This design was run with a modified .lib file in place of the original IHP SG13G2 PDK's. Gate delays, capacitances and power were changed (see the excerpt below), so these are not the results of the original IHP SG13G2. The PDK's .lef, .gds and wire RC files are unchanged.

===== config.mk =====
export PLATFORM = ihp-sg13g2
export DESIGN_NAME = adc128s022_scanner_flat
export DESIGN_NICKNAME = d
export VERILOG_FILES = /design/src/rtl/adc128s022_scanner_if.sv /design/src/rtl/adc128s022_scanner.sv /design/src/flat_wrapper.sv
export SDC_FILE = /design/constraint.sdc
export NUM_CORES = 1
export LEC_CHECK = 0
export ABC_AREA = 1
export BUFFER_PORTS_ARGS = -buffer_cell sg13g2_buf_4
export CAP_MARGIN = 30
export CORE_ASPECT_RATIO = 0.7
export CORE_MARGIN = 20
export CORE_UTILIZATION = 35
export DETAILED_ROUTE_END_ITERATION = 10
export GPL_TIMING_DRIVEN = 0
export LIB_FILES = /design/modified/sg13g2_stdcell_typ_1p20V_25C.lib
export PLACE_DENSITY = 0.53
export SLEW_MARGIN = 20
export SYNTH_ARGS = -nofsm -noshare
export SYNTH_HDL_FRONTEND = slang
export SYNTH_SLANG_ARGS = --single-unit

===== constraint.sdc =====
create_clock -name CLOCK_50 -period 5.82 [get_ports CLOCK_50]
set_clock_uncertainty 0.1 [all_clocks]
set_input_delay 0.873 -clock CLOCK_50 [delete_from_list [all_inputs] [get_ports CLOCK_50]]
set_output_delay 0.873 -clock CLOCK_50 [all_outputs]
set_load 0.005 [all_outputs]

===== src/rtl/adc128s022_scanner_if.sv =====
// Control, SPI pin and result-stream bundle for adc128s022_scanner.
// master = scanner side, slave = consumer / board side.
interface adc128s022_scanner_if;
   logic        enable;
   logic [7:0]  chan_mask;
   logic        ADC_CS_N;
   logic        ADC_SCLK;
   logic        ADC_SADDR;
   logic        ADC_SDAT;
   logic        busy;
   logic        sample_valid;
   logic [2:0]  sample_chan;
   logic [11:0] sample_data;
   logic        frame_err;

   modport master (
      input  enable, chan_mask, ADC_SDAT,
      output ADC_CS_N, ADC_SCLK, ADC_SADDR, busy,
             sample_valid, sample_chan, sample_data, frame_err
   );

   modport slave (
      output enable, chan_mask, ADC_SDAT,
      input  ADC_CS_N, ADC_SCLK, ADC_SADDR, busy,
             sample_valid, sample_chan, sample_data, frame_err
   );
endinterface


===== src/rtl/adc128s022_scanner.sv =====
// Round-robin SPI scanner for the ADC128S022; results lag the sent address by one frame.
// Define ADC128S022_ZERO_CHECK_EN to flag frames whose four leading bits are not zero.
module adc128s022_scanner #(
   parameter int unsigned CLK_DIV_HALF = 8,
   parameter int unsigned CS_GAP       = 4
) (
   input  logic                        CLOCK_50,
   input  logic                        reset,
   adc128s022_scanner_if.master        bus
);
   typedef enum logic [1:0] {IDLE, SETUP, SHIFT, GAP} state_t;

   localparam logic [7:0] HALF_LAST = 8'(CLK_DIV_HALF - 1);
   localparam logic [7:0] GAP_LAST  = 8'(CS_GAP - 1);
`ifdef ADC128S022_ZERO_CHECK_EN
   localparam int unsigned RX_W = 16;
`else
   localparam int unsigned RX_W = 12;
`endif

   state_t            r_state, w_state_nxt;
   logic [7:0]        r_cnt;
   logic              r_phase_hi;
   logic [3:0]        r_bit;
   logic [2:0]        r_ptr, r_cur_addr, r_prev_addr;
   logic              r_prime;
   logic [15:0]       r_tx;
   logic [RX_W-1:0]   r_rx;
   logic              r_cs_n, r_sclk, r_saddr, r_busy, r_valid;
   logic [2:0]        r_chan;
   logic [11:0]       r_data;

   logic              w_run, w_half_done, w_gap_done;
   logic              w_start, w_from_idle, w_fall, w_rise, w_end;
   logic [2:0]        w_addr, w_idx;
   logic              w_found;

   assign w_run       = bus.enable && (bus.chan_mask != '0);
   assign w_half_done = (r_cnt == HALF_LAST);
   assign w_gap_done  = (r_cnt == GAP_LAST);

   // Next enabled channel after the pointer, wrapping 7 -> 0.
   always_comb begin
      w_addr  = r_ptr;
      w_found = 1'b0;
      w_idx   = r_ptr;
      for (int unsigned i = 1; i <= 8; i++) begin
         w_idx = r_ptr + 3'(i);
         if (!w_found && bus.chan_mask[w_idx]) begin
            w_addr  = w_idx;
            w_found = 1'b1;
         end
      end
   end

   always_ff @(posedge CLOCK_50) begin
      if (reset) r_state <= IDLE;
      else       r_state <= w_state_nxt;
   end

   always_comb begin
      w_state_nxt = r_state;
      w_start     = 1'b0;
      w_from_idle = 1'b0;
      w_fall      = 1'b0;
      w_rise      = 1'b0;
      w_end       = 1'b0;
      unique case (r_state)
         IDLE:
            if (w_run) begin
               w_state_nxt = SETUP;
               w_start     = 1'b1;
               w_from_idle = 1'b1;
            end
         SETUP:
            if (w_half_done) begin
               w_state_nxt = SHIFT;
               w_fall      = 1'b1;
            end
         SHIFT:
            if (w_half_done) begin
               if (!r_phase_hi) begin
                  w_rise = 1'b1;
               end else if (r_bit == 4'd15) begin
                  w_state_nxt = GAP;
                  w_end       = 1'b1;
               end else begin
                  w_fall = 1'b1;
               end
            end
         GAP:
            if (w_gap_done) begin
               if (w_run) begin
                  w_state_nxt = SETUP;
                  w_start     = 1'b1;
               end else begin
                  w_state_nxt = IDLE;
               end
            end
         default: w_state_nxt = IDLE;
      endcase
   end

   always_ff @(posedge CLOCK_50) begin
      if (reset) begin
         r_cnt       <= '0;
         r_phase_hi  <= 1'b1;
         r_bit       <= '0;
         r_ptr       <= 3'd7;
         r_cur_addr  <= '0;
         r_prev_addr <= '0;
         r_prime     <= 1'b0;
         r_tx        <= '0;
         r_rx        <= '0;
         r_cs_n      <= 1'b1;
         r_sclk      <= 1'b1;
         r_saddr     <= 1'b0;
         r_busy      <= 1'b0;
         r_valid     <= 1'b0;
         r_chan      <= '0;
         r_data      <= '0;
      end else begin
         r_valid <= 1'b0;
         r_busy  <= (w_state_nxt != IDLE);
         r_cnt   <= (r_state == IDLE || w_start || w_fall || w_rise || w_end) ? '0 : r_cnt + 8'd1;
         if (w_start) begin
            r_cs_n     <= 1'b0;
            r_ptr      <= w_addr;
            r_cur_addr <= w_addr;
            r_tx       <= {2'b00, w_addr, 11'b0};
            if (w_from_idle) r_prime <= 1'b1;
         end
         if (w_fall) begin
            r_sclk     <= 1'b0;
            r_saddr    <= r_tx[15];
            r_tx       <= {r_tx[14:0], 1'b0};
            r_phase_hi <= 1'b0;
            r_bit      <= (r_state == SETUP) ? '0 : r_bit + 4'd1;
         end
         if (w_rise) begin
            r_sclk     <= 1'b1;
            r_rx       <= {r_rx[RX_W-2:0], bus.ADC_SDAT};
            r_phase_hi <= 1'b1;
         end
         // rx holds the conversion for the address sent one frame earlier.
         if (w_end) begin
            r_cs_n      <= 1'b1;
            r_saddr     <= 1'b0;
            r_prev_addr <= r_cur_addr;
            if (r_prime) begin
               r_prime <= 1'b0;
            end else begin
               r_valid <= 1'b1;
               r_data  <= r_rx[11:0];
               r_chan  <= r_prev_addr;
            end
         end
      end
   end

`ifdef ADC128S022_ZERO_CHECK_EN
   logic r_err;
   always_ff @(posedge CLOCK_50) begin
      if (reset) r_err <= 1'b0;
      else       r_err <= w_end && !r_prime && (r_rx[15:12] != 4'd0);
   end
   assign bus.frame_err = r_err;
`else
   assign bus.frame_err = 1'b0;
`endif

   assign bus.ADC_CS_N     = r_cs_n;
   assign bus.ADC_SCLK     = r_sclk;
   assign bus.ADC_SADDR    = r_saddr;
   assign bus.busy         = r_busy;
   assign bus.sample_valid = r_valid;
   assign bus.sample_chan  = r_chan;
   assign bus.sample_data  = r_data;
endmodule


===== src/flat_wrapper.sv =====
// flat-port wrapper written by rule: the top's interface ports become plain ports
module adc128s022_scanner_flat 
#(
   parameter int unsigned CLK_DIV_HALF = 8,
   parameter int unsigned CS_GAP       = 4
)
  (CLOCK_50, reset, bus_enable, bus_chan_mask, bus_ADC_SDAT, bus_ADC_CS_N, bus_ADC_SCLK, bus_ADC_SADDR, bus_busy, bus_sample_valid, bus_sample_chan, bus_sample_data, bus_frame_err);
  adc128s022_scanner_if bus_i ();
  input  logic CLOCK_50;
  input  logic reset;
  input wire logic [$bits(bus_i.enable)-1:0] bus_enable;
  input wire logic [$bits(bus_i.chan_mask)-1:0] bus_chan_mask;
  input wire logic [$bits(bus_i.ADC_SDAT)-1:0] bus_ADC_SDAT;
  output wire logic [$bits(bus_i.ADC_CS_N)-1:0] bus_ADC_CS_N;
  output wire logic [$bits(bus_i.ADC_SCLK)-1:0] bus_ADC_SCLK;
  output wire logic [$bits(bus_i.ADC_SADDR)-1:0] bus_ADC_SADDR;
  output wire logic [$bits(bus_i.busy)-1:0] bus_busy;
  output wire logic [$bits(bus_i.sample_valid)-1:0] bus_sample_valid;
  output wire logic [$bits(bus_i.sample_chan)-1:0] bus_sample_chan;
  output wire logic [$bits(bus_i.sample_data)-1:0] bus_sample_data;
  output wire logic [$bits(bus_i.frame_err)-1:0] bus_frame_err;
  assign bus_i.enable = bus_enable;
  assign bus_i.chan_mask = bus_chan_mask;
  assign bus_i.ADC_SDAT = bus_ADC_SDAT;
  assign bus_ADC_CS_N = bus_i.ADC_CS_N;
  assign bus_ADC_SCLK = bus_i.ADC_SCLK;
  assign bus_ADC_SADDR = bus_i.ADC_SADDR;
  assign bus_busy = bus_i.busy;
  assign bus_sample_valid = bus_i.sample_valid;
  assign bus_sample_chan = bus_i.sample_chan;
  assign bus_sample_data = bus_i.sample_data;
  assign bus_frame_err = bus_i.frame_err;
  adc128s022_scanner #(.CLK_DIV_HALF(CLK_DIV_HALF), .CS_GAP(CS_GAP)) u_core (.CLOCK_50(CLOCK_50), .reset(reset), .bus(bus_i));
endmodule

===== ihp-sg13g2_excerpts/config.mk =====
# Excerpt of ihp-sg13g2/config.mk
# The design's config.mk overrides what is set with ?=.
export DONT_USE_CELLS += \
sg13g2_lgcp_1 \
sg13g2_sighold \
sg13g2_slgcp_1 \
sg13g2_dfrbp_2
export MIN_ROUTING_LAYER    ?= Metal2
export MAX_ROUTING_LAYER    ?= Metal5

===== ihp-sg13g2_excerpts/tech.lef =====
# Excerpt of ihp-sg13g2/lef/sg13g2_tech.lef
LAYER Metal2
  TYPE ROUTING ;
  DIRECTION VERTICAL ;
  PITCH 0.48 ;
  WIDTH 0.20 ;
END Metal2
LAYER Metal3
  TYPE ROUTING ;
  DIRECTION HORIZONTAL ;
  PITCH 0.42 ;
  WIDTH 0.20 ;
END Metal3
LAYER Metal4
  TYPE ROUTING ;
  DIRECTION VERTICAL ;
  PITCH 0.48 ;
  WIDTH 0.20 ;
END Metal4
LAYER Metal5
  TYPE ROUTING ;
  DIRECTION HORIZONTAL ;
  PITCH 0.42 ;
  WIDTH 0.20 ;
END Metal5
# Excerpt of ihp-sg13g2/lef/sg13g2_stdcell.lef
SITE CoreSite
  CLASS CORE ;
  SIZE 0.48 BY 3.78 ;
END CoreSite

===== ihp-sg13g2_excerpts/setRC.tcl =====
# Excerpt of ihp-sg13g2/setRC.tcl
# Resistance in kohm and capacitance in pF, per um of wire. Final timing uses extracted values instead.
set_layer_rc -layer Metal2 -resistance 2.53519E-03 -capacitance 1.69121E-04
set_layer_rc -layer Metal3 -resistance 1.54329E-03 -capacitance 1.82832E-04
set_layer_rc -layer Metal4 -resistance 6.31424E-04 -capacitance 1.66454E-04
set_layer_rc -layer Metal5 -resistance 6.84051E-04 -capacitance 8.57431E-05
set_wire_rc -signal -resistance 2.07259E-03 -capacitance 1.73072E-04
set_wire_rc -clock -resistance 2.48603E-03 -capacitance 1.44812E-04

===== ihp-sg13g2_excerpts/modified/cells.lib =====
/* Modified .lib (not the original IHP SG13G2 values) */
/* An excerpt, not the whole library; the values are the modified ones that the flow read. It holds,
   for a selection of cell families, the type with the most instances after synthesis. It also
   covers part of the worst setup path after synthesis. Delay tables are given for some arcs of that
   path, cut to the rows and columns near its slews and loads. The other tables are samples, cut to
   their first index points. Other cells, attributes and tables are omitted. */
/* /design/modified/sg13g2_stdcell_typ_1p20V_25C.lib (modified) */
library (sg13g2_stdcell_typ_1p20V_25C) {
  delay_model : table_lookup;
  capacitive_load_unit (1,pf);
  leakage_power_unit : "1pW";
  time_unit : "1ns";
  voltage_unit : "1V";
  input_threshold_pct_fall : 50;
  input_threshold_pct_rise : 50;
  nom_voltage : 1.2;
  output_threshold_pct_fall : 50;
  output_threshold_pct_rise : 50;
  slew_lower_threshold_pct_fall : 20;
  slew_lower_threshold_pct_rise : 20;
  slew_upper_threshold_pct_fall : 80;
  slew_upper_threshold_pct_rise : 80;
  power_lut_template (POWER_7x7ds1) {
    variable_1 : input_transition_time;
    variable_2 : total_output_net_capacitance;
  }
  lu_table_template (TIMING_DELAY_7x7ds1) {
    variable_1 : input_net_transition;
    variable_2 : total_output_net_capacitance;
  }
  power_lut_template (passive_POWER_7x1ds1) {
    variable_1 : input_transition_time;
  }
  cell (sg13g2_a21oi_1) {
    area : 9.072;
    cell_leakage_power : 59.528;
    pin (Y) {
      direction : "output";
      function : "!((A1*A2)+B1)";
      max_capacitance : 0.3;
      timing () {
        related_pin : "A1";
        timing_sense : negative_unate;
        timing_type : combinational;
        cell_fall (TIMING_DELAY_7x7ds1) {
          index_1 ("0.0186, 0.0966, 0.174");
          index_2 ("0.001, 0.0234");
          values ( \
            "0.0426462, 0.145019", \
            "0.0741232, 0.19039", \
            "0.0938156, 0.230295" \
          );
        }
      }
      internal_power () {
        related_pin : "B1";
        rise_power (POWER_7x7ds1) {
          index_1 ("0.0186, 0.0966");
          index_2 ("0.001, 0.0234, 0.039");
          values ( \
            "0.00284417, 0.00341164, 0.00335929", \
            "0.00276878, 0.00309601, 0.00315693" \
          );
        }
      }
    }
    pin (A1) {
      direction : "input";
      capacitance : 0.00319476;
    }
    pin (A2) {
      direction : "input";
      capacitance : 0.00323246;
    }
    pin (B1) {
      direction : "input";
      capacitance : 0.00305099;
    }
  }
  cell (sg13g2_buf_1) {
    area : 7.2576;
    cell_leakage_power : 52.9522;
    pin (X) {
      direction : "output";
      function : "A";
      max_capacitance : 0.3;
      timing () {
        related_pin : "A";
        timing_sense : positive_unate;
        timing_type : combinational;
        cell_rise (TIMING_DELAY_7x7ds1) {
          index_1 ("0.0186, 0.0966");
          index_2 ("0.001, 0.0234");
          values ( \
            "0.0661022, 0.153369", \
            "0.110356, 0.198473" \
          );
        }
      }
    }
    pin (A) {
      direction : "input";
      capacitance : 0.00196915;
    }
  }
  cell (sg13g2_dfrbpq_1) {
    area : 48.9888;
    cell_leakage_power : 199.101;
    pin (Q) {
      direction : "output";
      function : "IQ";
      max_capacitance : 0.3;
      timing () {
        related_pin : "CLK";
        timing_sense : non_unate;
        timing_type : rising_edge;
        cell_rise (TIMING_DELAY_7x7ds1) {
          index_1 ("0.0186, 0.0966, 0.174");
          index_2 ("0.001, 0.0234, 0.039");
          values ( \
            "0.26573, 0.376645, 0.450282", \
            "0.329601, 0.441493, 0.515328", \
            "0.373238, 0.484925, 0.558741" \
          );
        }
      }
    }
    pin (CLK) {
      direction : "input";
      capacitance : 0.00221574;
      internal_power () {
        rise_power (passive_POWER_7x1ds1) {
          index_1 ("0.0186, 0.0966");
          values ( \
            "0.0122619, 0.0118332" \
          );
        }
      }
    }
    pin (D) {
      direction : "input";
      capacitance : 0.0011357;
    }
    pin (RESET_B) {
      direction : "input";
      capacitance : 0.00406933;
    }
    ff (IQ,IQN) {
      clear : "RESET_B'";
      clocked_on : "CLK";
      next_state : "D";
    }
  }
  cell (sg13g2_inv_1) {
    area : 5.4432;
    cell_leakage_power : 34.6518;
    pin (Y) {
      direction : "output";
      function : "!(A)";
      max_capacitance : 0.3;
      timing () {
        related_pin : "A";
        timing_sense : negative_unate;
        timing_type : combinational;
        cell_rise (TIMING_DELAY_7x7ds1) {
          index_1 ("0.0186, 0.0966");
          index_2 ("0.001, 0.0234, 0.039");
          values ( \
            "0.0234438, 0.0967825, 0.146076", \
            "0.0454101, 0.145212, 0.19647" \
          );
        }
      }
    }
    pin (A) {
      direction : "input";
      capacitance : 0.00237998;
    }
  }
  cell (sg13g2_nand2_1) {
    area : 7.2576;
    cell_leakage_power : 43.8726;
    pin (Y) {
      direction : "output";
      function : "!(A*B)";
      max_capacitance : 0.3;
      internal_power () {
        related_pin : "B";
        rise_power (POWER_7x7ds1) {
          index_1 ("0.0186, 0.0966");
          index_2 ("0.001, 0.0234, 0.039");
          values ( \
            "0.00164961, 0.00177438, 0.00175351", \
            "0.0015206, 0.00165926, 0.00166365" \
          );
        }
      }
    }
    pin (A) {
      direction : "input";
      capacitance : 0.00268391;
    }
    pin (B) {
      direction : "input";
      capacitance : 0.00276965;
    }
  }
  cell (sg13g2_nand2b_2) {
    area : 14.5152;
    pin (Y) {
      direction : "output";
      function : "!(!A_N*B)";
      max_capacitance : 0.6;
      timing () {
        related_pin : "A_N";
        timing_sense : positive_unate;
        timing_type : combinational;
        cell_rise (TIMING_DELAY_7x7ds1) {
          index_1 ("0.0186, 0.0966, 0.174");
          index_2 ("0.001, 0.0468, 0.078");
          values ( \
            "0.0869125, 0.174374, 0.230104", \
            "0.137362, 0.225628, 0.281386", \
            "0.171446, 0.261161, 0.316705" \
          );
        }
      }
    }
    pin (A_N) {
      direction : "input";
      capacitance : 0.0020457;
    }
    pin (B) {
      direction : "input";
      capacitance : 0.00522256;
    }
  }
  cell (sg13g2_nor2_1) {
    area : 7.2576;
    cell_leakage_power : 57.2172;
    pin (Y) {
      direction : "output";
      function : "!(A+B)";
      max_capacitance : 0.3;
    }
    pin (A) {
      direction : "input";
      capacitance : 0.00270621;
    }
    pin (B) {
      direction : "input";
      capacitance : 0.00259796;
    }
  }
  cell (sg13g2_nor2_2) {
    area : 10.8864;
    pin (Y) {
      direction : "output";
      function : "!(A+B)";
      max_capacitance : 0.3;
      timing () {
        related_pin : "B";
        timing_sense : negative_unate;
        timing_type : combinational;
        cell_rise (TIMING_DELAY_7x7ds1) {
          index_1 ("0.0186, 0.0966, 0.174");
          index_2 ("0.001, 0.0234, 0.039");
          values ( \
            "0.0400686, 0.128119, 0.187018", \
            "0.0665445, 0.171882, 0.232103", \
            "0.0801683, 0.208481, 0.274028" \
          );
        }
      }
    }
    pin (A) {
      direction : "input";
      capacitance : 0.00516495;
    }
    pin (B) {
      direction : "input";
      capacitance : 0.00498784;
    }
  }
  cell (sg13g2_o21ai_1) {
    area : 9.072;
    cell_leakage_power : 83.5824;
    pin (Y) {
      direction : "output";
      function : "!((A1+A2)*B1)";
      max_capacitance : 0.3;
      timing () {
        related_pin : "A2";
        timing_sense : negative_unate;
        timing_type : combinational;
        cell_rise (TIMING_DELAY_7x7ds1) {
          index_1 ("0.174, 0.3294, 0.6408");
          index_2 ("0.001, 0.0234");
          values ( \
            "0.1563, 0.412985", \
            "0.199189, 0.506148", \
            "0.262489, 0.654893" \
          );
        }
      }
    }
    pin (A1) {
      direction : "input";
      capacitance : 0.00333783;
    }
    pin (A2) {
      direction : "input";
      capacitance : 0.00330719;
    }
    pin (B1) {
      direction : "input";
      capacitance : 0.00317753;
    }
  }
  cell (sg13g2_or2_1) {
    area : 9.072;
    cell_leakage_power : 58.5964;
    pin (X) {
      direction : "output";
      function : "(A+B)";
      max_capacitance : 0.3;
      timing () {
        related_pin : "A";
        timing_sense : positive_unate;
        timing_type : combinational;
        cell_rise (TIMING_DELAY_7x7ds1) {
          index_1 ("0.0186, 0.0966, 0.174");
          index_2 ("0.001, 0.0234");
          values ( \
            "0.0986417, 0.214097", \
            "0.163678, 0.280049", \
            "0.20562, 0.323512" \
          );
        }
      }
    }
    pin (A) {
      direction : "input";
      capacitance : 0.00232062;
    }
    pin (B) {
      direction : "input";
      capacitance : 0.00215929;
    }
  }
  cell (sg13g2_tiehi) {
    area : 7.2576;
    cell_leakage_power : 20.9038;
    pin (L_HI) {
      direction : "output";
      function : "1";
    }
  }
  cell (sg13g2_xnor2_1) {
    area : 14.5152;
    cell_leakage_power : 81.8021;
    pin (Y) {
      direction : "output";
      function : "!(A^B)";
      max_capacitance : 0.3;
      timing () {
        related_pin : "A";
        timing_sense : non_unate;
        timing_type : combinational;
        cell_rise (TIMING_DELAY_7x7ds1) {
          index_1 ("0.0186, 0.0966");
          index_2 ("0.001, 0.0234");
          values ( \
            "0.0598357, 0.205057", \
            "0.0901316, 0.240441" \
          );
        }
      }
    }
    pin (A) {
      direction : "input";
      capacitance : 0.00640884;
    }
    pin (B) {
      direction : "input";
      capacitance : 0.00580067;
    }
  }
}

The following results are with the modified .lib, not the original.
== Word-level counts from Yosys, hierarchy flattened ==
Cells that the tools add are included.

* Logic and storage cells: 132
* Output and inout bits: 21
* Input bits: 12
* Bits in registers: 71

* $lt $le $gt $ge: 8
* Reduce and logical (&&, ||, !) cells: 28
* Bitwise logic cells: 2
* Add/subtract/negate cells: 9
* Equality and inequality tests: 6
* Multiplexer cells: 63

{| class="wikitable"
|+ Operators by type and width
! cell !! number
|-
| $mux W1 || 35
|-
| $lt A3 B4 Y1 const B || 8
|-
| $mux W16 || 2
|-
| $bmux W1 S3 || 8
|-
| $mux W3 || 8
|-
| $add A3 B3 Y3 const B || 4
|-
| $mux W2 || 6
|-
| $add A8 B1 Y8 const B || 1
|-
| $eq A8 B2 Y1 const B || 1
|-
| $eq A8 B3 Y1 const B || 1
|-
| $logic_and A1 B1 Y1 || 8
|-
| $pmux W2 S4 || 1
|-
| $reduce_bool A8 Y1 || 1
|-
| $reduce_or A2 Y1 || 4
|-
| $logic_not A1 Y1 || 7
|-
| $add A3 B2 Y3 const B || 2
|-
| $add A4 B1 Y4 const B || 1
|-
| $eq A2 B2 Y1 const B || 2
|-
| $eq A4 B4 Y1 const B || 1
|-
| $logic_or A1 B1 Y1 || 4
|-
| $mux W4 || 1
|-
| $pmux W1 S2 || 2
|-
| $reduce_bool A2 Y1 || 2
|-
| $add A3 B1 Y3 const B || 1
|-
| other kinds (4) || 5
|}

== Logic depth before layout (Yosys ltp) ==
* Word-level depth: 27
* Gate-level depth with buffers: 19
* Mapped depth without buffers: 18

== Worst setup path before layout ==
OpenSTA, ideal clock, no wires.

* Path kind: input -> register
* From: input bus_chan_mask[7]
* To: register u_core.r_cur_addr[2]
* Library setup time: 222 ps
* Stages on the path: 11
* Data arrival time: 2,064 ps
* Buffers on the path: 0
* Setup slack: 3,434 ps
* Data required time: 5,498 ps
* Cell sequence: nand2_1 > nand3_1 > nand2_1 > nor2b_1 > nor2_2 > nand2_2 > nor2_2 > nand3_1 > o21ai_1 > nand2b_2 > a21oi_1

* Word-level cells in the longest chain between the ends: 24
* Elaborated cells on any way between the ends: 50
* Classes of those cells: mux (34); reduce/logical (16)

{| class="wikitable"
|+ RTL lines
! item !! line !! text
|-
| from (decl) || flat_wrapper.sv:12 || <nowiki>input wire logic [$bits(bus_i.chan_mask)-1:0] bus_chan_mask;</nowiki>
|-
| $bmux W1 S3 || adc128s022_scanner.sv:49 || <nowiki>if (!w_found && bus.chan_mask[w_idx]) begin</nowiki>
|-
| $mux W1 (not written as such) || adc128s022_scanner.sv:49 ||
|-
| $mux W1 || adc128s022_scanner.sv:49 ||
|-
| $logic_not A1 Y1 || adc128s022_scanner.sv:49 ||
|-
| $logic_and A1 B1 Y1 || adc128s022_scanner.sv:49 ||
|-
| $mux W1 || adc128s022_scanner.sv:49 ||
|-
| $logic_not A1 Y1 || adc128s022_scanner.sv:49 ||
|-
| $logic_and A1 B1 Y1 || adc128s022_scanner.sv:49 ||
|-
| (+8 left out) || - ||
|-
| $logic_and A1 B1 Y1 || adc128s022_scanner.sv:49 ||
|-
| $mux W1 || adc128s022_scanner.sv:49 ||
|-
| $logic_not A1 Y1 || adc128s022_scanner.sv:49 ||
|-
| $logic_and A1 B1 Y1 || adc128s022_scanner.sv:49 ||
|-
| $mux W1 || adc128s022_scanner.sv:49 ||
|-
| $logic_not A1 Y1 || adc128s022_scanner.sv:49 ||
|-
| $logic_and A1 B1 Y1 || adc128s022_scanner.sv:49 ||
|-
| $mux W3 || adc128s022_scanner.sv:49 ||
|-
| to (signal assigned) || adc128s022_scanner.sv:129 || <nowiki>r_cur_addr <= w_addr;</nowiki>
|-
| to (decl) || adc128s022_scanner.sv:25 || <nowiki>logic [2:0] r_ptr, r_cur_addr, r_prev_addr;</nowiki>
|}

Several ways; a longest one is shown, not always the timed one. The select of a mux whose other input is x is not followed.
A chain may end at the register's enable or synchronous reset.

== Worst setup path after layout ==
* From: register u_core.r_ptr[0]
* To: register u_core.r_tx[11]

* Word-level cells in the longest chain between the ends: 27
* Elaborated cells on any way between the ends: 54
* Classes of those cells: add/sub (7); mux (33); reduce/logical (14)

{| class="wikitable"
|+ RTL lines
! item !! line !! text
|-
| from (decl) || adc128s022_scanner.sv:25 ||
|-
| from (signal assigned) || adc128s022_scanner.sv:128 || <nowiki>r_ptr <= w_addr;</nowiki>
|-
| $add A3 B1 Y3 || adc128s022_scanner.sv:48 || <nowiki>w_idx = r_ptr + 3'(i);</nowiki>
|-
| $bmux W1 S3 || adc128s022_scanner.sv:49 ||
|-
| $mux W1 (not written as such) || adc128s022_scanner.sv:49 ||
|-
| $mux W1 || adc128s022_scanner.sv:49 ||
|-
| $logic_not A1 Y1 || adc128s022_scanner.sv:49 ||
|-
| $logic_and A1 B1 Y1 || adc128s022_scanner.sv:49 ||
|-
| $mux W1 || adc128s022_scanner.sv:49 ||
|-
| $logic_not A1 Y1 || adc128s022_scanner.sv:49 ||
|-
| (+11 left out) || - ||
|-
| $logic_not A1 Y1 || adc128s022_scanner.sv:49 ||
|-
| $logic_and A1 B1 Y1 || adc128s022_scanner.sv:49 ||
|-
| $mux W1 || adc128s022_scanner.sv:49 ||
|-
| $logic_not A1 Y1 || adc128s022_scanner.sv:49 ||
|-
| $logic_and A1 B1 Y1 || adc128s022_scanner.sv:49 ||
|-
| $mux W3 * || adc128s022_scanner.sv:49 ||
|-
| $mux W16 * || adc128s022_scanner.sv:126 || <nowiki>if (w_start) begin</nowiki>
|-
| $mux W16 * || adc128s022_scanner.sv:133 || <nowiki>if (w_fall) begin</nowiki>
|-
| to (signal assigned) || adc128s022_scanner.sv:130 || <nowiki>r_tx <= {2'b00, w_addr, 11'b0};</nowiki>
|-
| to (signal assigned) || adc128s022_scanner.sv:136 || <nowiki>r_tx <= {r_tx[14:0], 1'b0};</nowiki>
|-
| to (decl) || adc128s022_scanner.sv:27 || <nowiki>logic [15:0] r_tx;</nowiki>
|}

Every way passes the cells marked *; elsewhere a longest branch is shown, timed or not. The select of a mux whose other input is x is not followed.

== Use of the excerpt's cells after synthesis ==
{| class="wikitable"
|+ Cells by type
! cell type !! number !! area (µm²)
|-
| nand2_1 || 72 || 522.5
|-
| dfrbpq_1 || 61 || 2,988.3
|-
| a21oi_1 || 54 || 489.9
|-
| inv_1 || 46 || 250.4
|-
| o21ai_1 || 37 || 335.7
|-
| nor2_1 || 33 || 239.5
|-
| buf_1 || 9 || 65.3
|-
| nor2_2 || 6 || 65.3
|-
| xnor2_1 || 3 || 43.5
|-
| nand2b_2 || 2 || 29.0
|-
| or2_1 || 1 || 9.1
|-
| tiehi || 1 || 7.3
|-
| types not in the excerpt (20) || 75 || 883.4
|-
| all cells || 400 || 5,929.3
|}

== Worst setup path after synthesis, arc by arc ==
OpenSTA, ideal clock, no wires.

* Path kind: input -> register
* Arrival at the input port: 0.8730 ns

{| class="wikitable"
|+ Arc by arc
! cell type !! timing arc !! transitions !! slew at the input (ns) !! load capacitance (pF) !! arc delay (ns)
|-
| nand2_1 || B to Y || fall to rise || 0.0000 || 0.0058 || 0.0423
|-
| nand3_1 || B to Y || rise to fall || 0.0480 || 0.0053 || 0.1150
|-
| nand2_1 || B to Y || fall to rise || 0.0927 || 0.0027 || 0.0729
|-
| nor2b_1 || A to Y || rise to fall || 0.0506 || 0.0076 || 0.0629
|-
| nor2_2 || B to Y || fall to rise || 0.0527 || 0.0113 || 0.0956
|-
| nand2_2 || B to Y || rise to fall || 0.0893 || 0.0075 || 0.0908
|-
| nor2_2 || B to Y || fall to rise || 0.0549 || 0.0114 || 0.0972
|-
| nand3_1 || A to Y || rise to fall || 0.0913 || 0.0160 || 0.2128
|-
| o21ai_1 || A2 to Y || fall to rise || 0.2032 || 0.0021 || 0.1772
|-
| nand2b_2 || A_N to Y || rise to rise || 0.1254 || 0.0090 || 0.1656
|-
| a21oi_1 || A1 to Y || rise to fall || 0.0559 || 0.0011 || 0.0584
|}

* Data arrival time: 2.0637 ns
* Data required time: 5.4981 ns
* Setup slack: 3.4344 ns

The following results are with the modified .lib, not the original.
==> results by group <==
Placement
  – GP Congestion: 0.491
  – Post-DP Area: 6920 um^2
  – Port bufs: 30
  – Worst slack, placed: 2.79 ns
  – Post-detailed-placement half-perimeter wirelength: 8570 um

Pwr
  – Clock network power share: 39.6%
  – Int Power: 1.12 mW
  – Static leakage power: 225 nW
  – NetSw: 0.240 mW
  – Sequential Power Share: 48.0%
  – Peak VDD IR: 0.00622 V
  – Comb pwr share: 12.4%
  – Pwr dens: 177 nW/um^2
  – Switch share: 17.7%

Clock network
  – # hold bufs at CTS: 0
  – Postcts setup bufs: 0
  – Insertion delay to the later sink of the worst-skew pair: 0.38 ns
  – Sink Count: 61
  – CTS tree: built
  – H-tree level count: 4
  – CTS root buffer: buf_8
  – Post-CTS sizing: 0
  – CTS Buf Count: 17
  – Clock slew seen by the registers of the worst setup and hold paths: 0.04 ns
  – Clock Tree Buf Depth: 2

Setup path
  – CP startpoint kind: register
  – CP cell instances: buf_16, buf_1, inv_8, buf_1, nand2_1, nand2_1, nand2b_1, nand2_1, nor2_2, nand3_1, nor2_2, nand3_1, nand2_2, a21oi_1, o21ai_1, a21oi_1
  – CP Capture Type: register
  – Reg-to-reg endpoint: u_core.r_tx[11]
  – Crit path top cell by count: nand2_1
  – Worst-case reg-to-reg path depth: 16
  – Setup crit end: u_core.r_tx[11]
  – Critical path depth in cells: 16
  – Max incr delay on CP: 0.36 ns
  – Crit path max-delay cell type: dfrbpq_1
  – Setup crit start: u_core.r_ptr[0]
  – R2R Setup Slk: 2.77 ns
  – Worst Path Required: 5.86 ns
  – WS Path Type: reg2reg
  – Kind of cell adding the most delay to the critical path: simple AND/OR/NAND/NOR gates
  – Maximum fanout along the worst path: 8
  – Crit Reg-Reg Startpoint: u_core.r_ptr[0]
  – Worst path bufs/invs: 4
  – WP data arrival: 3.09 ns

STA
  – Final WS setup: 2.77 ns
  – Final worst-path cycle share: 52.4%
  – Max-fanout violation count: 1
  – Slew margin rel.: 83.8%
  – Max Clk Rate: 328 MHz
  – Hold Fails Final Rpt: 0
  – RSZ-0062 raised after global routing: no
  – Final min period: 3.05 ns
  – Slew @ Worst Pin: 0.406 ns
  – Worst hold slack: 0.352 ns
  – Final setup viols: 0
  – Max Transition Viols Final: 0
  – Setup TNS: 0 ns

Flow run
  – Total of max-cap violations: 0

Cells and area
  – Most common cell after layout, fill and taps aside: nand2_1
  – Fin nets: 537
  – # diodes: 0
  – Fin area: 7680 um^2
  – Layout Utilization: 46.8%
  – Most frequent cells in the layout: nand2_1, dfrbpq_1, tiehi
  – Share of layout cells above drive strength 1: 16.0%
  – P&R area growth vs syn: 29.6%

Synth
  – Ys Warns: 1
  – Mapped Area: 5930 um^2
  – Sequential share of the synthesized area: 50.4%
  – Top FF cell, synth: dfrbpq_1
  – Netlist cell types: 32
  – Mean Syn Cell Area: 14.8 um^2
  – Synth Instances: 400
  – Number of synthesized register bits: 61

Detailed routing
  – Metal2 WL: 5030 um
  – Total number of vias: 2713
  – WL Metal3: 5600 um
  – Routed Antenna Nets: 0
  – Avg Vias per Cell: 5.16
  – Metal4 WL: 54 um
  – Final wirelength: 10700 um
  – Wirelength per Cell: 20.3 um
  – Detailed Route Iter0 Violations: 110
  – 1st-pass router iterations: 4
  – DRC errors left: 0

Global routing
  – Total track usage: 5.37%
  – Grt ovf: 0
  – Pin count of the biggest net entering global routing: 17
  – Initial antenna violation count: 0
  – Vias in the first global route: 3021
  – First-pass GRT wire length: 17700 um

Run status
  – Status: finished with violations
  – Failing checks: fanout limit

Floorplan
  – TAP cells: 0
  – DIE HEIGHT: 149 um
  – Core ar.: 16400 um^2
  – Die extent in x: 196 um
  – Row count: 28
  – Initial core utilization: 36.1%
  – Total Die Area: 29100 um^2
  – Top Ports: 33

Worst hold path
  – Hold Crit Depth: 2
  – Hold Crit Class: reg2reg
## routing by layer
metal	global-route usage (%)	part of all wire, %
Metal2	11.1	47
Metal3	10.3	52
Metal4	0	0.51
Metal5	0	0
## per-stage QoR
stage               std cells  power, mW
finish                    526       1.36
floorplan                 460      0.785
global route              526       1.41
CTS                       526       1.37
detailed placement        506      0.827
global placement          490      0.823
## cell type report
class                           count  area, um^2
Buffer                             14         198
Clock buffer                       17         749
Clock inverter                      3        16.3
Fill cell                         991        8730
Inverter                           48         276
Multi-Input combinational cell    275        2450
Sequential cell                    61        2990
Tie cell                           62         450
Timing Repair Buffer               46         552
## cell families (layout without fill, tap and decap cells)
| kind of cell | count (synthesis) | in the layout | share of synthesized area (%) |
|---|---|---|---|
| buffers and inverters | 62 | 128 | 7.99 |
| DFF | 61 | 61 | 50.4 |
| AOI/OAI and AO/OA | 101 | 101 | 16.0 |
| and+or+nand+nor | 169 | 169 | 24.1 |
| other | 2 | 62 | 0.245 |
| xor gates and xnor gates | 5 | 5 | 1.22 |
## cells in the mapped netlist, types with 2 or more instances
cell type   n  area, um^2
xor2_1      2        29.0
nand2_2    16         174
a21oi_2     3        43.5
nor3_1     10        90.7
a21o_1      2        25.4
a21oi_1    54         490
inv_1      46         250
buf_2       2        18.1
buf_1       9        65.3
nand2b_2    2        29.0
nor2_2      6        65.3
a22oi_1     5        54.2
o21ai_1    37         336
xnor2_1     3        43.5
nand2b_1    2        18.1
nor3_2      2        32.7
dfrbpq_1   61        2990
buf_16      2        90.7
nor2_1     33         240
nor2b_1     4        36.3
nand3b_1    2        25.4
nand2_1    72         523
nand3_1    16         145
## worst min path at each step
stage	start	to	slack, ns
after CTS	u_core.r_bit[2]	u_core.r_bit[2]	0.36
after detailed placement	u_core.r_bit[2]	u_core.r_bit[2]	0.34
after global routing	u_core.r_prev_addr[2]	u_core.bus.sample_chan[2]	0.37
after global placement	u_core.r_bit[3]	u_core.r_bit[3]	0.33
after floorplan	u_core.r_bit[1]	u_core.r_bit[1]	0.31
final	u_core.r_bit[1]	u_core.r_bit[1]	0.35
## power groups by stage
stage	sequential (mW)	clock, mW	combinational [mW]
final	0.651	0.537	0.169
after global routing	0.652	0.565	0.193
after CTS	0.651	0.548	0.169
after detailed placement	0.659	0	0.168
after global placement	0.659	0	0.164
after floorplan	0.656	0	0.129
## tightest hold or removal path, cell delays in order, from the launching register on
cell	delay, ns
dfrbpq_1	0.30
a21oi_1	0.06
a21oi_1	0.04
## sequential cells by signal (all words and copies together), names as in the netlist, 2 cells and up
signal / flops
u_core.bus.sample_data: 12
u_core.r_bit: 4
u_core.r_rx: 12
u_core.r_prev_addr: 3
u_core.r_ptr: 3
u_core.r_cur_addr: 3
u_core.bus.sample_chan: 3
u_core.r_tx: 5
u_core.r_cnt: 8
u_core.r_state: 2
No activity file was read; power rests on OpenSTA's default activity.
